<file path="config.mk">
export PLATFORM = ihp-sg13g2
export DESIGN_NAME = cache_miss_ctrl
export DESIGN_NICKNAME = d
export VERILOG_FILES = /design/src/rtl/cache_miss_ctrl.sv
export SDC_FILE = /design/constraint.sdc
export NUM_CORES = 1
export LEC_CHECK = 0
export BUFFER_PORTS_ARGS = -buffer_cell sg13g2_buf_2
export CORE_AREA = 18 18 296 299
export CTS_CLUSTER_SIZE = 7
export DETAILED_ROUTE_END_ITERATION = 8
export DIE_AREA = 0 0 314 317
export MAX_ROUTING_LAYER = Metal4
export PLACE_DENSITY = 0.69
export SLEW_MARGIN = 20
export SYNTH_ARGS = -nofsm -noshare
export SYNTH_HDL_FRONTEND = slang
export SYNTH_SLANG_ARGS = --single-unit
</file>
<file path="constraint.sdc">
create_clock -name clk -period 2.2 [get_ports clk]
set_input_delay 0.66 -clock clk [delete_from_list [all_inputs] [get_ports clk]]
set_output_delay 0.66 -clock clk [all_outputs]
set_load 0.01 [all_outputs]
</file>
<file path="src/rtl/cache_miss_ctrl.sv">
// Request sequencer in front of a direct-mapped cache: probes on loads, refills from
// memory on a miss, writes stores through to cache then memory, counts hits/misses.
module cache_miss_ctrl #(
  parameter int ADDR_WIDTH = 32,
  parameter int DATA_WIDTH = 128,
  parameter int CNT_WIDTH  = 16
) (
  input  logic                  clk,
  input  logic                  reset,
  input  logic                  cpu_req_valid,
  output logic                  cpu_req_ready,
  input  logic                  cpu_req_we,
  input  logic [ADDR_WIDTH-1:0] cpu_req_addr,
  input  logic [DATA_WIDTH-1:0] cpu_req_wdata,
  output logic                  cpu_resp_valid,
  input  logic                  cpu_resp_ready,
  output logic [DATA_WIDTH-1:0] cpu_resp_data,
  output logic                  cpu_resp_miss,
  output logic                  cache_read_en,
  output logic                  cache_write_en,
  output logic [ADDR_WIDTH-1:0] cache_addr,
  output logic [DATA_WIDTH-1:0] cache_write_data,
  input  logic [DATA_WIDTH-1:0] cache_read_data,
  input  logic                  cache_hit,
  output logic                  mem_req_valid,
  input  logic                  mem_req_ready,
  output logic                  mem_req_we,
  output logic [ADDR_WIDTH-1:0] mem_req_addr,
  output logic [DATA_WIDTH-1:0] mem_req_wdata,
  input  logic                  mem_resp_valid,
  input  logic [DATA_WIDTH-1:0] mem_resp_data,
  output logic [CNT_WIDTH-1:0]  hit_count,
  output logic [CNT_WIDTH-1:0]  miss_count
);

  // state      | meaning
  // S_IDLE     | ready for a CPU request
  // S_LOOKUP   | cache probe strobe
  // S_CHECK    | cache hit/data valid, decide hit or miss
  // S_MEM_REQ  | line fetch request to memory
  // S_MEM_WAIT | waiting for fetched line
  // S_FILL     | write fetched line into cache
  // S_WR_CACHE | store: write cache
  // S_WR_MEM   | store: write-through request to memory
  // S_RESP     | response held until CPU accepts
  typedef enum logic [3:0] {
    S_IDLE, S_LOOKUP, S_CHECK, S_MEM_REQ, S_MEM_WAIT,
    S_FILL, S_WR_CACHE, S_WR_MEM, S_RESP
  } state_t;

  localparam logic [CNT_WIDTH-1:0] CNT_MAX = '1;

  state_t                r_state;
  logic [ADDR_WIDTH-1:0] r_addr;
  logic [DATA_WIDTH-1:0] r_wdata;
  logic [DATA_WIDTH-1:0] r_resp_data;
  logic                  r_resp_miss;
  logic [CNT_WIDTH-1:0]  r_hit_cnt;
  logic [CNT_WIDTH-1:0]  r_miss_cnt;

  always_ff @(posedge clk) begin
    if (!reset) begin
      r_state     <= S_IDLE;
      r_addr      <= '0;
      r_wdata     <= '0;
      r_resp_data <= '0;
      r_resp_miss <= 1'b0;
      r_hit_cnt   <= '0;
      r_miss_cnt  <= '0;
    end else begin
      case (r_state)
        S_IDLE: begin
          if (cpu_req_valid) begin
            r_addr  <= cpu_req_addr;
            r_wdata <= cpu_req_wdata;
            r_state <= cpu_req_we ? S_WR_CACHE : S_LOOKUP;
          end
        end
        S_LOOKUP: r_state <= S_CHECK;
        S_CHECK: begin
          if (cache_hit) begin
            r_resp_data <= cache_read_data;
            r_resp_miss <= 1'b0;
            if (r_hit_cnt != CNT_MAX) r_hit_cnt <= r_hit_cnt + 1'b1;
            r_state     <= S_RESP;
          end else begin
            if (r_miss_cnt != CNT_MAX) r_miss_cnt <= r_miss_cnt + 1'b1;
            r_state     <= S_MEM_REQ;
          end
        end
        S_MEM_REQ: begin
          if (mem_req_ready) r_state <= S_MEM_WAIT;
        end
        // The fetched line is parked in the response register; FILL writes it from there.
        S_MEM_WAIT: begin
          if (mem_resp_valid) begin
            r_resp_data <= mem_resp_data;
            r_state     <= S_FILL;
          end
        end
        S_FILL: begin
          r_resp_miss <= 1'b1;
          r_state     <= S_RESP;
        end
        S_WR_CACHE: r_state <= S_WR_MEM;
        S_WR_MEM: begin
          if (mem_req_ready) begin
            r_resp_data <= '0;
            r_resp_miss <= 1'b0;
            r_state     <= S_RESP;
          end
        end
        S_RESP: begin
          if (cpu_resp_ready) r_state <= S_IDLE;
        end
        default: r_state <= S_IDLE;
      endcase
    end
  end

  assign cpu_req_ready    = (r_state == S_IDLE);
  assign cpu_resp_valid   = (r_state == S_RESP);
  assign cpu_resp_data    = r_resp_data;
  assign cpu_resp_miss    = r_resp_miss;
  assign cache_read_en    = (r_state == S_LOOKUP);
  assign cache_write_en   = (r_state == S_FILL) || (r_state == S_WR_CACHE);
  assign cache_addr       = r_addr;
  assign cache_write_data = (r_state == S_FILL) ? r_resp_data : r_wdata;
  assign mem_req_valid    = (r_state == S_MEM_REQ) || (r_state == S_WR_MEM);
  assign mem_req_we       = (r_state == S_WR_MEM);
  assign mem_req_addr     = r_addr;
  assign mem_req_wdata    = r_wdata;
  assign hit_count        = r_hit_cnt;
  assign miss_count       = r_miss_cnt;

endmodule

</file>
==> insert_results.sql, run 1 <==
INSERT INTO impl_metrics (metric_group, metric, value, unit) VALUES
('cells_and_area', 'syn_to_final_growth', '43.8', '%'),
('clocking', 'htree_levels', '3', ''),
('critical_path', 'worstPathRequired', '1.54', 'ns'),
('run', 'timing.max_cap.violations', '0', ''),
('synthesis', 'synth.ff_latch_count', '325', ''),
('global_route', 'first_global_vias', '17100', ''),
('sta', 'timing.fmax', '486', 'MHz'),
('global_route', 'grt_max_degree', '9', ''),
('critical_path', 'setup.worst_path.end_class', 'output pin', ''),
('routing', 'avgViaCountPerCell', '5.80', ''),
('cells_and_area', 'multi_input_combinational_cell_area', '0.0126', 'mm²'),
('critical_path', 'reg2regPathDepth', '9', ''),
('run_status', 'run_status', 'completed', ''),
('routing', 'finalWirelength', '109', 'mm'),
('synthesis', 'synthMuxAreaShare', '17.3', '%'),
('clocking', 'clk_pin_slew', '0.02', 'ns'),
('critical_path', 'timing.critical_path.arrival', '1.40', 'ns'),
('clocking', 'hold_buffers', '0', ''),
('pwr', 'cellLeakagePower', '2430', 'nW'),
('global_route', 'grt_first_pass_wirelength', '151', 'mm'),
('synthesis', 'synth_cell_type_count', '35', ''),
('synthesis', 'synth-seq-area-share', '52.2', '%'),
('place', 'dpl-instance-area', '0.0412', 'mm²'),
('worst_hold_path', 'min_to', 'hit_count[14]$_SDFFE_PN0P_', ''),
('synthesis', 'synthesis.instances', '1541', ''),
('clocking', 'number_of_buffers_added_by_the_clock_tree_synthesis_step', '56', ''),
('critical_path', 'worstReg2RegStart', 'r_state[1]$_SDFFE_PN0P_', ''),
('cells_and_area', 'final_area', '0.0439', 'mm²'),
('critical_path', 'critPathLaunchType', 'register', ''),
('place', 'finalWeightedCongestion', '0.758', ''),
('synthesis', 'post-synth-top-area-fraction', '52.2', '%'),
('sta', 'report.final.hold_viol_count', '0', ''),
('cells_and_area', 'final_layout_size_suffix_gt1_share', '36.0', '%'),
('global_route', 'global_route_overflow', '0', ''),
('pwr', 'vdd_drop_max', '9.61', 'mV'),
('routing', 'metal4WireLength', '4.01', 'mm'),
('routing', 'detailedRoute.firstPassIterationCount', '5', ''),
('floorplanning', 'floorplan.initialDensity', '39.3', '%'),
('synthesis', 'synth_top_cell_by_area', 'sg13g2_dfrbpq_1', ''),
('routing', 'routed-via-count', '16700', ''),
('routing', 'metal3RoutedLength', '52.4', 'mm'),
('worst_hold_path', 'whs_path_depth', '2', ''),
('clocking', 'clock_tree_from_tritoncts', 'done', ''),
('worst_hold_path', 'worstHoldPathType', 'register to register', ''),
('floorplanning', 'rows', '74', ''),
('synthesis', 'yosys.area_share.simple', '16.2', '%'),
('sta', 'timing_worst_slew_pin_value', '0.314', 'ns'),
('place', 'portBuffers', '910', ''),
('synthesis', 'synth_flop_cell', 'sg13g2_dfrbpq_1', ''),
('routing', 'drtAntennaViolNets', '0', ''),
('synthesis', 'combinational_family_with_the_most_area_after_synthesis', 'multiplexers', ''),
('global_route', 'antenna_found_initial', '0', ''),
('floorplanning', 'core_area', '0.0776', 'mm²'),
('routing', 'wl_metal2', '52.9', 'mm'),
('pwr', 'power_per_cell_area', '570', 'mW/mm²'),
('sta', 'number_of_max_fanout_violations_in_the_final_report', '0', ''),
('routing', 'drt-initial-drc-count', '1139', ''),
('floorplanning', 'die_w', '314', 'µm'),
('routing', 'routed_wire_length_per_instance', '37.9', 'µm'),
('synthesis', 'avgSynthCellArea', '19.8', 'µm²'),
('synthesis', 'netlist_top_cells_area', 'sg13g2_dfrbpq_1 (52%), sg13g2_mux2_1 (17%), sg13g2_a221oi_1 (6.1%), sg13g2_and2_1 (5.0%), sg13g2_nor3_1 (4.0%)', ''),
('place', 'final_hpwl_dp', '93.6', 'mm'),
('critical_path', 'crit_path_class', 'register to output pin', ''),
('sta', 'max-slew-margin-rel', '87.5', '%'),
('synthesis', 'netlist_area', '0.0305', 'mm²'),
('clocking', 'cts.sinks', '325', ''),
('sta', 'layout_worst_path_cycle_share', '93.6', '%'),
('sta', 'setup_viol_count_final', '0', ''),
('global_route', 'gr-usage-all-layers', '18.7', '%'),
('place', 'worst_setup_slack_before_clock_tree_synthesis', '0.247', 'ns'),
('critical_path', 'rr_endpoint', 'cpu_resp_data[3]$_SDFFE_PN0P_', '');
==> logic make-up (layout without fill, tap and decap cells) <==
group,Yosys count,after routing
simple gates,553,553
flops,325,325
mux,291,291
buf+inv,190,1211
compound gates,168,168
xor+xnor,13,13
other cells,1,325
==> how the worst max path moves through the flow <==
stage,startpoint,endpoint,depth (start not counted)
2_1_floorplan,r_state[1]$_SDFFE_PN0P_,cache_write_data[118],7
3_3_place_gp,mem_req_ready,cpu_resp_data[6]$_SDFFE_PN0P_,9
3_5_place_dp,mem_req_ready,cpu_resp_data[106]$_SDFFE_PN0P_,9
4_1_cts,r_state[2]$_SDFFE_PN0P_,cache_write_data[112],7
5_1_grt,r_state[2]$_SDFFE_PN0P_,cache_write_data[29],6
6_report,r_state[2]$_SDFFE_PN0P_,cache_write_data[94],7
==> report_power, final <==
part	switching [mW]	internal (mW)	total (mW)
logic	3.92	3.80	7.72
registers	1.26	10.4	11.6
clock network	1.88	3.77	5.65
==> layout make-up <==
type                    count  area share (%)
flip-flops and latches    325            36.3
repair buffers           1137            23.4
tie cells                 325            5.38
multi-input cells        1025            28.8
clock inverters             1          0.0248
clock buffers              57            5.89
inverters                  16           0.199
==> layout by cell type (no fill, tap or decap), types with 3 or more instances in the layout <==
cell and n:
sg13g2_or2_1 3, sg13g2_and3_1 5, sg13g2_a21oi_2 3, sg13g2_nand4_1 5
sg13g2_inv_1 16, sg13g2_xnor2_1 13, sg13g2_tiehi 325, sg13g2_and4_1 5
sg13g2_nor4_1 9, sg13g2_and2_1 169, sg13g2_buf_16 58, sg13g2_o21ai_1 15
sg13g2_nor3_2 12, sg13g2_buf_2 933, sg13g2_nor2b_1 5, sg13g2_a221oi_1 129
sg13g2_dfrbpq_1 324, sg13g2_buf_1 179, sg13g2_nand2b_1 8, sg13g2_mux2_1 291
sg13g2_nand2_1 16, sg13g2_buf_8 11, sg13g2_nor3_1 134, sg13g2_nand3_1 14
sg13g2_buf_4 13, sg13g2_a21oi_1 19, sg13g2_nor2_1 154
==> per-layer routing <==
metal / global-route usage [%] / vias to the layer above / share of wire (%)
Metal1: - / 8123 / -
Metal2: 31.1 / 8070 / 48
Metal3: 23.5 / 535 / 48
Metal4: 0.489 / 0 / 3.7
Metal5: - / - / 0
==> cells in the mapped netlist (3+ instances only) <==
master           instances
sg13g2_inv_1            16
sg13g2_a21oi_2           3
sg13g2_nor2_1          154
sg13g2_o21ai_1          15
sg13g2_nor3_1          134
sg13g2_and4_1            5
sg13g2_nor4_1            9
sg13g2_buf_8            20
sg13g2_mux2_1          291
sg13g2_and3_1            5
sg13g2_or2_1             3
sg13g2_nand3_1          14
sg13g2_nor2b_1           5
sg13g2_xnor2_1          13
sg13g2_a221oi_1        129
sg13g2_nand2b_1          8
sg13g2_a21oi_1          19
sg13g2_and2_1          169
sg13g2_nor3_2           12
sg13g2_buf_1            84
sg13g2_buf_4            17
sg13g2_dfrbpq_1        325
sg13g2_nand4_1           5
sg13g2_nand2_1          16
sg13g2_buf_2            52
==> through the flow <==
| step | setup TNS [ns] | total power [mW] | utilization, % | instances | hold slack [ns] |
|---|---|---|---|---|---|
| 2_1_floorplan | 0 | 15.8 | - | 1865 | 0.306 |
| 3_3_place_gp | 0 | 19.1 | 53.0 | 2826 | 0.295 |
| 3_5_place_dp | 0 | 19.3 | 53.0 | 2826 | 0.304 |
| 4_1_cts | 0 | 24.9 | 56.4 | 2884 | 0.313 |
| 5_1_grt | -0.0588 | 26.0 | 56.5 | 2886 | 0.329 |
| 6_report | 0 | 25.0 | 56.5 | 2886 | 0.314 |
==> flip-flops by register name, indices dropped and copies added, names as in the netlist <==
register       flops
mem_req_wdata    128
cache_addr        32
hit_count         16
miss_count        16
cpu_resp_data    128
r_state            4
cpu_resp_miss      1
==> worst max-delay path, stage by stage, from the launching register on <==
cell and delay [ns]:
sg13g2_dfrbpq_2 0.20, sg13g2_nor2b_2 0.12, sg13g2_nand3b_1 0.15, sg13g2_buf_4 0.14, sg13g2_buf_4 0.10, sg13g2_buf_1 0.14
sg13g2_mux2_1 0.17, sg13g2_buf_2 0.09
==> what timing repair did <==
action / in CTS / in global routing
setup endpoints to repair: 30 / 94
gates resized for setup: 5 / 12
setup buffers: 0 / 2
Note: power is estimated with default switching activity, not from simulation.
==> run 2: changes to the inputs <==
Settings changed: ABC_AREA from default to 1, CORE_AREA 18 18 296 299 to 18 18 290 293, DIE_AREA 0 0 314 317 to 0 0 308 311.
==> insert_results.sql, run 2 <==
INSERT INTO impl_metrics (metric_group, metric, value, unit) VALUES
('routing', 'wl_metal2', '49.7', 'mm'),
('critical_path', 'setup.worst_path.end_class', 'register', ''),
('global_route', 'first_global_vias', '17800', ''),
('floorplanning', 'tapCellCount', '0', ''),
('cells_and_area', 'syn_to_final_growth', '47.5', '%'),
('critical_path', 'total_number_of_cells_along_the_worst_setup_path', '12', ''),
('synthesis', 'yosys.cell_count.top_type', 'sg13g2_dfrbpq_1', ''),
('routing', 'metal3RoutedLength', '49.3', 'mm'),
('global_route', 'global_route_overflow', '0', ''),
('critical_path', 'critical_path_buf_inv_count', '2', ''),
('clocking', 'clk-insertion-delay-late', '0.33', 'ns'),
('sta', 'number_of_max_fanout_violations_in_the_final_report', '0', ''),
('cells_and_area', 'multi_input_combinational_cell_area', '0.0108', 'mm²'),
('routing', 'avgViaCountPerCell', '5.62', ''),
('synthesis', 'synthesis.instances', '1741', ''),
('critical_path', 'timing.critical_path.fanout_max', '8', ''),
('routing', 'routed_wire_length_per_instance', '33.5', 'µm'),
('critical_path', 'crit_path_class', 'register to register', ''),
('routing', 'drt-initial-drc-count', '1067', ''),
('synthesis', 'netlist_top_cells_area', 'sg13g2_dfrbpq_1 (55%), sg13g2_a21oi_1 (9.7%), sg13g2_o21ai_1 (9.2%), sg13g2_mux2_1 (8.0%), sg13g2_a22oi_1 (4.8%)', ''),
('floorplanning', 'io_pins', '911', ''),
('synthesis', 'synth_top_cell_by_area', 'sg13g2_dfrbpq_1', ''),
('global_route', 'grt_max_degree', '9', ''),
('sta', 'maxSlewViolCount', '0', ''),
('pwr', 'power_per_cell_area', '578', 'mW/mm²'),
('pwr', 'cellLeakagePower', '2230', 'nW'),
('floorplanning', 'die_area', '0.0958', 'mm²'),
('critical_path', 'timing.critical_path.arrival', '2.29', 'ns'),
('worst_hold_path', 'whs_path_depth', '2', ''),
('worst_hold_path', 'worstHoldPathType', 'register to register', ''),
('routing', 'metal4WireLength', '5.27', 'mm'),
('place', 'finalWeightedCongestion', '0.843', ''),
('cells_and_area', 'most-common-layout-cells', 'sg13g2_buf_2 (937), sg13g2_dfrbpq_1 (325), sg13g2_tiehi (325), sg13g2_a21oi_1 (313), sg13g2_o21ai_1 (295)', ''),
('synthesis', 'synth_cell_type_count', '32', ''),
('run_status', 'run_status', 'completed', ''),
('global_route', 'grt_first_pass_wirelength', '146', 'mm'),
('place', 'post-place-cells', '3052', ''),
('clocking', 'cts.sinks', '325', ''),
('critical_path', 'critical-path-top-cell-by-count', 'sg13g2_nor3_2', ''),
('synthesis', 'synthTopCellsByCount', 'sg13g2_dfrbpq_1 (325), sg13g2_a21oi_1 (313), sg13g2_o21ai_1 (295)', ''),
('synthesis', 'synth.ff_latch_count', '325', ''),
('sta', 'final_period_minus_worst_setup_slack', '2.09', 'ns'),
('cells_and_area', 'final_layout_size_suffix_gt1_share', '33.4', '%'),
('sta', 'hold-worst-slack', '0.306', 'ns'),
('global_route', 'antenna_found_initial', '0', ''),
('floorplanning', 'floorplan.initialDensity', '39.5', '%'),
('synthesis', 'synth_flop_cell', 'sg13g2_dfrbpq_1', ''),
('clocking', 'htree_levels', '3', ''),
('routing', 'detail_route.drc_violations', '0', ''),
('clocking', 'clk_pin_slew', '0.03', 'ns'),
('cells_and_area', 'final-instance-count-excl-fill', '3116', ''),
('synthesis', 'synth-seq-area-share', '54.6', '%'),
('synthesis', 'avgSynthCellArea', '16.8', 'µm²'),
('synthesis', 'synth_warnings', '1', ''),
('cells_and_area', 'register_area', '0.0159', 'mm²'),
('synthesis', 'post-synth-top-area-fraction', '54.6', '%'),
('critical_path', 'crit_path_top_delay_cell', 'sg13g2_nand4_1', ''),
('clocking', 'ctsRootBufferMaster', 'sg13g2_buf_8', ''),
('floorplanning', 'rows', '72', ''),
('routing', 'detailedRoute.firstPassIterationCount', '5', ''),
('floorplanning', 'fp.dieH', '311', 'µm'),
('sta', 'max-slew-margin-rel', '89.0', '%'),
('critical_path', 'path_delay_family', 'simple AND/OR/NAND/NOR gates', ''),
('floorplanning', 'die_w', '308', 'µm'),
('clocking', 'buffer_depth_of_the_longest_clock_path', '3', ''),
('cells_and_area', 'design.final.nets', '3540', ''),
('place', 'final_hpwl_dp', '89.1', 'mm'),
('critical_path', 'worstPathRequired', '2.40', 'ns'),
('floorplanning', 'core_area', '0.0739', 'mm²'),
('routing', 'finalWirelength', '104', 'mm'),
('critical_path', 'reg2regPathDepth', '12', ''),
('clocking', 'clock_tree_from_tritoncts', 'done', ''),
('synthesis', 'netlist_area', '0.0292', 'mm²'),
('critical_path', 'max_stage_delay', '0.25', 'ns'),
('sta', 'timing_worst_slew_pin_value', '0.276', 'ns'),
('routing', 'routed-via-count', '17500', ''),
('cells_and_area', 'layout.cells.most_common', 'sg13g2_buf_2', ''),
('cells_and_area', 'num_antenna_cells', '0', ''),
('sta', 'setup_viol_count_final', '0', ''),
('pwr', 'vdd_drop_max', '12.6', 'mV'),
('sta', 'timing.fmax', '479', 'MHz'),
('run', 'timing.max_cap.violations', '0', ''),
('global_route', 'gr-usage-all-layers', '18.6', '%'),
('critical_path', 'crit_chain', 'nand2_2 > nor3_2 > nand4_1 > nor3_2 > nand4_1 > nor3_2 > nand3_1 > buf_1 > buf_2 > nand3_1 > nand2_1 > nor2_1', ''),
('sta', 'layout_worst_path_cycle_share', '94.9', '%'),
('sta', 'report.final.hold_viol_count', '0', ''),
('clocking', 'number_of_buffers_added_by_the_clock_tree_synthesis_step', '56', ''),
('cells_and_area', 'fill_cells', '3973', ''),
('routing', 'drtAntennaViolNets', '0', ''),
('sta', 'finClkSkew', '0.00872', 'ns'),
('critical_path', 'critPathLaunchType', 'register', ''),
('place', 'portBuffers', '910', '');
[run 2: cell types whose count changed in the layout (fill, tap and decap cells not counted), sizes merged, moves of 106 or more]
cell,before,now
mux2,291,128
a22oi,0,129
a21oi,22,313
and2,169,1
nor2,156,50
a221oi,129,1
o21ai,15,295
inv,17,193
nor3,146,12
[run 2: path summary, 6_finish.rpt]
check                                                  end                  startpoint  slack (ns)
worst min-delay path            cpu_resp_miss$_SDFFE_PN0P_  cpu_resp_miss$_SDFFE_PN0P_        0.31
worst min register to register  cpu_resp_miss$_SDFFE_PN0P_  cpu_resp_miss$_SDFFE_PN0P_        0.31
worst max register to register   hit_count[8]$_SDFFE_PN0P_   hit_count[1]$_SDFFE_PN0P_        0.11
worst max-delay path             hit_count[8]$_SDFFE_PN0P_   hit_count[1]$_SDFFE_PN0P_        0.11
[run 2: per-layer routing]
metal | GRT usage [%] | up-vias | part of all wire [%]
Metal5 | - | - | 0
Metal4 | 0.954 | 0 | 5.0
Metal3 | 22.9 | 580 | 47
Metal2 | 31.0 | 8208 | 48
Metal1 | - | 8715 | -
[run 2: cells by family after synthesis]
kind of cell | after synthesis | synth area share [%]
and+or+nand+nor | 157 | 4.54
buffers and inverters | 376 | 8.38
AOI/OAI and AO/OA | 738 | 23.7
xor gates and xnor gates | 16 | 0.796
other | 1 | 0.0249
muxes | 128 | 7.96
DFF | 325 | 54.6
[run 2: repair_timing]
| action | in CTS | in global routing |
|---|---|---|
| endpoints found under the setup margin | 71 | 102 |
| setup buffers | 0 | 6 |
| hold buffers | 0 | 0 |
| resized for setup | 9 | 13 |
| pin swaps | 0 | 5 |
| endpoints found under the hold margin | 0 | 0 |
[run 2: report_power, final]
group | switching, mW | internal (mW)
clock network | 1.81 | 3.45
registers | 1.17 | 10.4
logic | 4.62 | 3.45
total | 7.60 | 17.3
[run 2: final cells by class]
type                       instances  area share [%]
sequential                       325            37.0
multi-input combinational       1039            25.2
timing repair buffer            1177            24.3
clock buffer                      57            5.55
tie                              325            5.48
inverter                         192            2.47
clock inverter                     1          0.0253
[run 2: per-stage QoR]
| stage | TNS [ns] | total power [mW] | setup WS, ns | util, % | instance area (µm²) |
|---|---|---|---|---|---|
| 3_3_place_gp | 0 | 19.3 | 0.256 | 54.8 | 40500 |
| 5_1_grt | -0.123 | 26.0 | -0.0265 | 58.2 | 43000 |
| 6_report | 0 | 24.9 | 0.112 | 58.2 | 43000 |
| 2_1_floorplan | 0 | 15.1 | 0.526 | - | 31500 |
| 3_5_place_dp | 0 | 19.5 | 0.139 | 54.8 | 40500 |
| 4_1_cts | 0 | 24.8 | 0.00307 | 58.1 | 42900 |
[run 2: worst reg2reg max path, stage delays in order, from the launching register on]
cell and delay [ns]:
sg13g2_dfrbpq_1 0.22, sg13g2_nand2_2 0.10, sg13g2_nor3_2 0.16, sg13g2_nand4_1 0.25
sg13g2_nor3_2 0.19, sg13g2_nand4_1 0.24, sg13g2_nor3_2 0.18, sg13g2_nand3_1 0.14
sg13g2_buf_1 0.15, sg13g2_buf_2 0.14, sg13g2_nand3_1 0.05, sg13g2_nand2_1 0.05
sg13g2_nor2_1 0.08
==> run 3: changes to the inputs <==
--- a/config.mk
+++ b/config.mk
@@ -8,8 +8,8 @@
 export ABC_AREA = 1
 export BUFFER_PORTS_ARGS = -buffer_cell sg13g2_buf_2
-export CORE_AREA = 18 18 290 293
+export CORE_AREA = 20 20 292 295
 export CTS_CLUSTER_SIZE = 7
 export DETAILED_ROUTE_END_ITERATION = 8
-export DIE_AREA = 0 0 308 311
+export DIE_AREA = 0 0 312 315
 export MAX_ROUTING_LAYER = Metal4
 export PLACE_DENSITY = 0.69
==> constraint.sdc (replaced) <==
create_clock -name clk -period 2.2 [get_ports clk]
set_input_delay 0.11 -clock clk [delete_from_list [all_inputs] [get_ports clk]]
set_output_delay 0.11 -clock clk [all_outputs]
set_load 0.01 [all_outputs]
==> insert_results.sql, run 3 (synthesis gave the netlist of run 2 again) <==
INSERT INTO impl_metrics (metric_group, metric, value, unit) VALUES
('run_status', 'run_status', 'completed', ''),
('place', 'dpl-instance-area', '0.0403', 'mm²'),
('routing', 'detail_route.drc_violations', '0', ''),
('critical_path', 'reg2reg_slack', '0.15', 'ns'),
('critical_path', 'timing.critical_path.arrival', '2.25', 'ns'),
('floorplanning', 'die_w', '312', 'µm'),
('cells_and_area', 'final-instance-count-excl-fill', '3432', ''),
('sta', 'timing.fmax', '488', 'MHz'),
('critical_path', 'worstReg2RegStart', 'miss_count[1]$_SDFFE_PN0P_', ''),
('clocking', 'clock_tree_from_tritoncts', 'done', ''),
('place', 'portBuffers', '910', ''),
('global_route', 'grt_first_pass_wirelength', '164', 'mm'),
('critical_path', 'setup.worst_path.end_class', 'register', ''),
('critical_path', 'path_delay_family', 'simple AND/OR/NAND/NOR gates', ''),
('routing', 'finalWirelength', '118', 'mm'),
('cells_and_area', 'num_antenna_cells', '0', ''),
('floorplanning', 'rows', '72', ''),
('clocking', 'ctsRootBufferMaster', 'sg13g2_buf_8', ''),
('pwr', 'fin_total_pwr', '25.7', 'mW'),
('critical_path', 'critical_path_buf_inv_count', '2', ''),
('sta', 'timing_worst_slew_pin_value', '0.291', 'ns'),
('clocking', 'clk-insertion-delay-late', '0.34', 'ns'),
('sta', 'maxSlewViolCount', '0', ''),
('global_route', 'first_global_vias', '19500', ''),
('sta', 'hold-worst-slack', '0.0355', 'ns'),
('sta', 'setup_viol_count_final', '0', ''),
('cells_and_area', 'final_layout_size_suffix_gt1_share', '29.8', '%'),
('cells_and_area', 'design.final.nets', '3856', ''),
('critical_path', 'timing.critical_path.fanout_max', '7', ''),
('critical_path', 'max_stage_delay', '0.21', 'ns'),
('cells_and_area', 'layout.core_utilization', '65.2', '%'),
('routing', 'detailedRoute.firstPassIterationCount', '4', ''),
('routing', 'avgViaCountPerCell', '5.81', ''),
('critical_path', 'rr_endpoint', 'miss_count[1]$_SDFFE_PN0P_', ''),
('critical_path', 'crit_chain', 'nand2_1 > nor2_1 > nand2_1 > nor2b_1 > nand2_1 > nor2_1 > nand2_1 > nor2_1 > nand3_1 > nor2b_2 > nand4_1 > buf_2 > buf_1 > nand2_1 > nor2b_1 > nor3_1', ''),
('place', 'finalWeightedCongestion', '0.854', ''),
('cells_and_area', 'layout.cells.most_common', 'sg13g2_buf_2', ''),
('floorplanning', 'tapCellCount', '0', ''),
('critical_path', 'reg2regPathDepth', '16', ''),
('cells_and_area', 'syn_to_final_growth', '65.1', '%'),
('routing', 'routed-via-count', '19900', ''),
('cells_and_area', 'most-common-layout-cells', 'sg13g2_buf_2 (935), sg13g2_dlygate4sd3_1 (329), sg13g2_dfrbpq_1 (325), sg13g2_tiehi (325), sg13g2_a21oi_1 (313)', ''),
('sta', 'layout_worst_path_cycle_share', '93.2', '%'),
('floorplanning', 'floorplan.initialDensity', '39.5', '%'),
('cells_and_area', 'fill_cells', '3382', ''),
('pwr', 'vdd_drop_max', '22.3', 'mV'),
('clocking', 'buffer_depth_of_the_longest_clock_path', '3', ''),
('floorplanning', 'fp.dieH', '315', 'µm'),
('critical_path', 'crit_path_top_delay_cell', 'sg13g2_dfrbpq_1', ''),
('global_route', 'gr-usage-all-layers', '20.5', '%'),
('sta', 'number_of_max_fanout_violations_in_the_final_report', '0', ''),
('worst_hold_path', 'whs_path_depth', '3', ''),
('global_route', 'antenna_found_initial', '0', ''),
('routing', 'drtAntennaViolNets', '0', ''),
('sta', 'finClkSkew', '0.0113', 'ns'),
('place', 'worst_setup_slack_before_clock_tree_synthesis', '0.0979', 'ns'),
('sta', 'report.final.hold_viol_count', '0', ''),
('sta', 'final_period_minus_worst_setup_slack', '2.05', 'ns'),
('clocking', 'number_of_buffers_added_by_the_clock_tree_synthesis_step', '56', ''),
('floorplanning', 'core_area', '0.0739', 'mm²'),
('global_route', 'grt_max_degree', '9', ''),
('worst_hold_path', 'worstHoldPathType', 'input port to register', ''),
('clocking', 'cts.sinks', '325', ''),
('floorplanning', 'die_area', '0.0983', 'mm²'),
('critical_path', 'critical-path-top-cell-by-count', 'sg13g2_nand2_1', ''),
('run', 'timing.max_cap.violations', '0', ''),
('clocking', 'htree_levels', '3', ''),
('global_route', 'global_route_overflow', '0', ''),
('place', 'post-place-cells', '3038', ''),
('routing', 'routed_wire_length_per_instance', '34.4', 'µm'),
('critical_path', 'crit_path_class', 'register to register', ''),
('critical_path', 'critPathLaunchType', 'register', ''),
('critical_path', 'worstPathRequired', '2.40', 'ns'),
('place', 'final_hpwl_dp', '92.3', 'mm'),
('worst_hold_path', 'worstHoldStart', 'cache_read_data[17]', ''),
('worst_hold_path', 'min_to', 'cpu_resp_data[17]$_SDFFE_PN0P_', ''),
('sta', 'setup-tns-final', '0', 'ns'),
('sta', 'finalWorstSetupSlack', '0.149', 'ns'),
('pwr', 'power_per_cell_area', '534', 'mW/mm²'),
('pwr', 'cellLeakagePower', '2070', 'nW'),
('clocking', 'clk_pin_slew', '0.02', 'ns'),
('sta', 'max-slew-margin-rel', '88.4', '%'),
('routing', 'drt-initial-drc-count', '1470', ''),
('floorplanning', 'io_pins', '911', ''),
('cells_and_area', 'final_area', '0.0482', 'mm²');
run 3: what timing repair did:
action                                 CTS  global route
setup buffers                            0             7
hold buffers                           321             8
setup endpoints to repair                0           136
endpoints found under the hold margin  250             7
resized for setup                        0            16
run 3: layer usage:
layer   global-route usage, %  wire length [µm]
Metal2                   35.2             56400
Metal3                   23.5             52700
Metal4                   1.87              9140
Metal5                      -                 0
run 3: tightest hold or removal path: cells and delay by family:
kind,cells,cell delay [ns]
AO/OA/AOI/OAI,2,0.17
buffers and inverters,1,0.06
run 3: final cells by class:
type | count | area (µm²) | area share (%)
Clock inverter | 1 | 10.9 | 0.0226
Sequential cell | 325 | 15900 | 33.0
Timing Repair Buffer | 1493 | 15600 | 32.4
Multi-Input combinational cell | 1039 | 10800 | 22.5
Clock buffer | 57 | 2390 | 4.96
Tie cell | 325 | 2360 | 4.90
Inverter | 192 | 1060 | 2.20
run 3: report_power, final:
group | internal, mW | switching (mW) | total [mW]
clock network | 3.45 | 1.81 | 5.26
logic | 3.97 | 4.87 | 8.84
registers | 10.4 | 1.23 | 11.6
total | 17.8 | 7.90 | 25.7
run 3: how the worst max path moves through the flow:
stage / start / endpoint / slack (ns) / cells past startpoint
after global routing: miss_count[1]$_SDFFE_PN0P_ / miss_count[1]$_SDFFE_PN0P_ / -0.005 / 16
final: miss_count[1]$_SDFFE_PN0P_ / miss_count[1]$_SDFFE_PN0P_ / 0.15 / 16
after detailed placement: hit_count[1]$_SDFFE_PN0P_ / hit_count[7]$_SDFFE_PN0P_ / 0.1 / 12
after CTS: r_state[2]$_SDFFE_PN0P_ / cpu_resp_data[51]$_SDFFE_PN0P_ / 0.02 / 12
after floorplan: hit_count[1]$_SDFFE_PN0P_ / hit_count[10]$_SDFFE_PN0P_ / 0.53 / 11
after global placement: hit_count[1]$_SDFFE_PN0P_ / hit_count[8]$_SDFFE_PN0P_ / 0.28 / 12
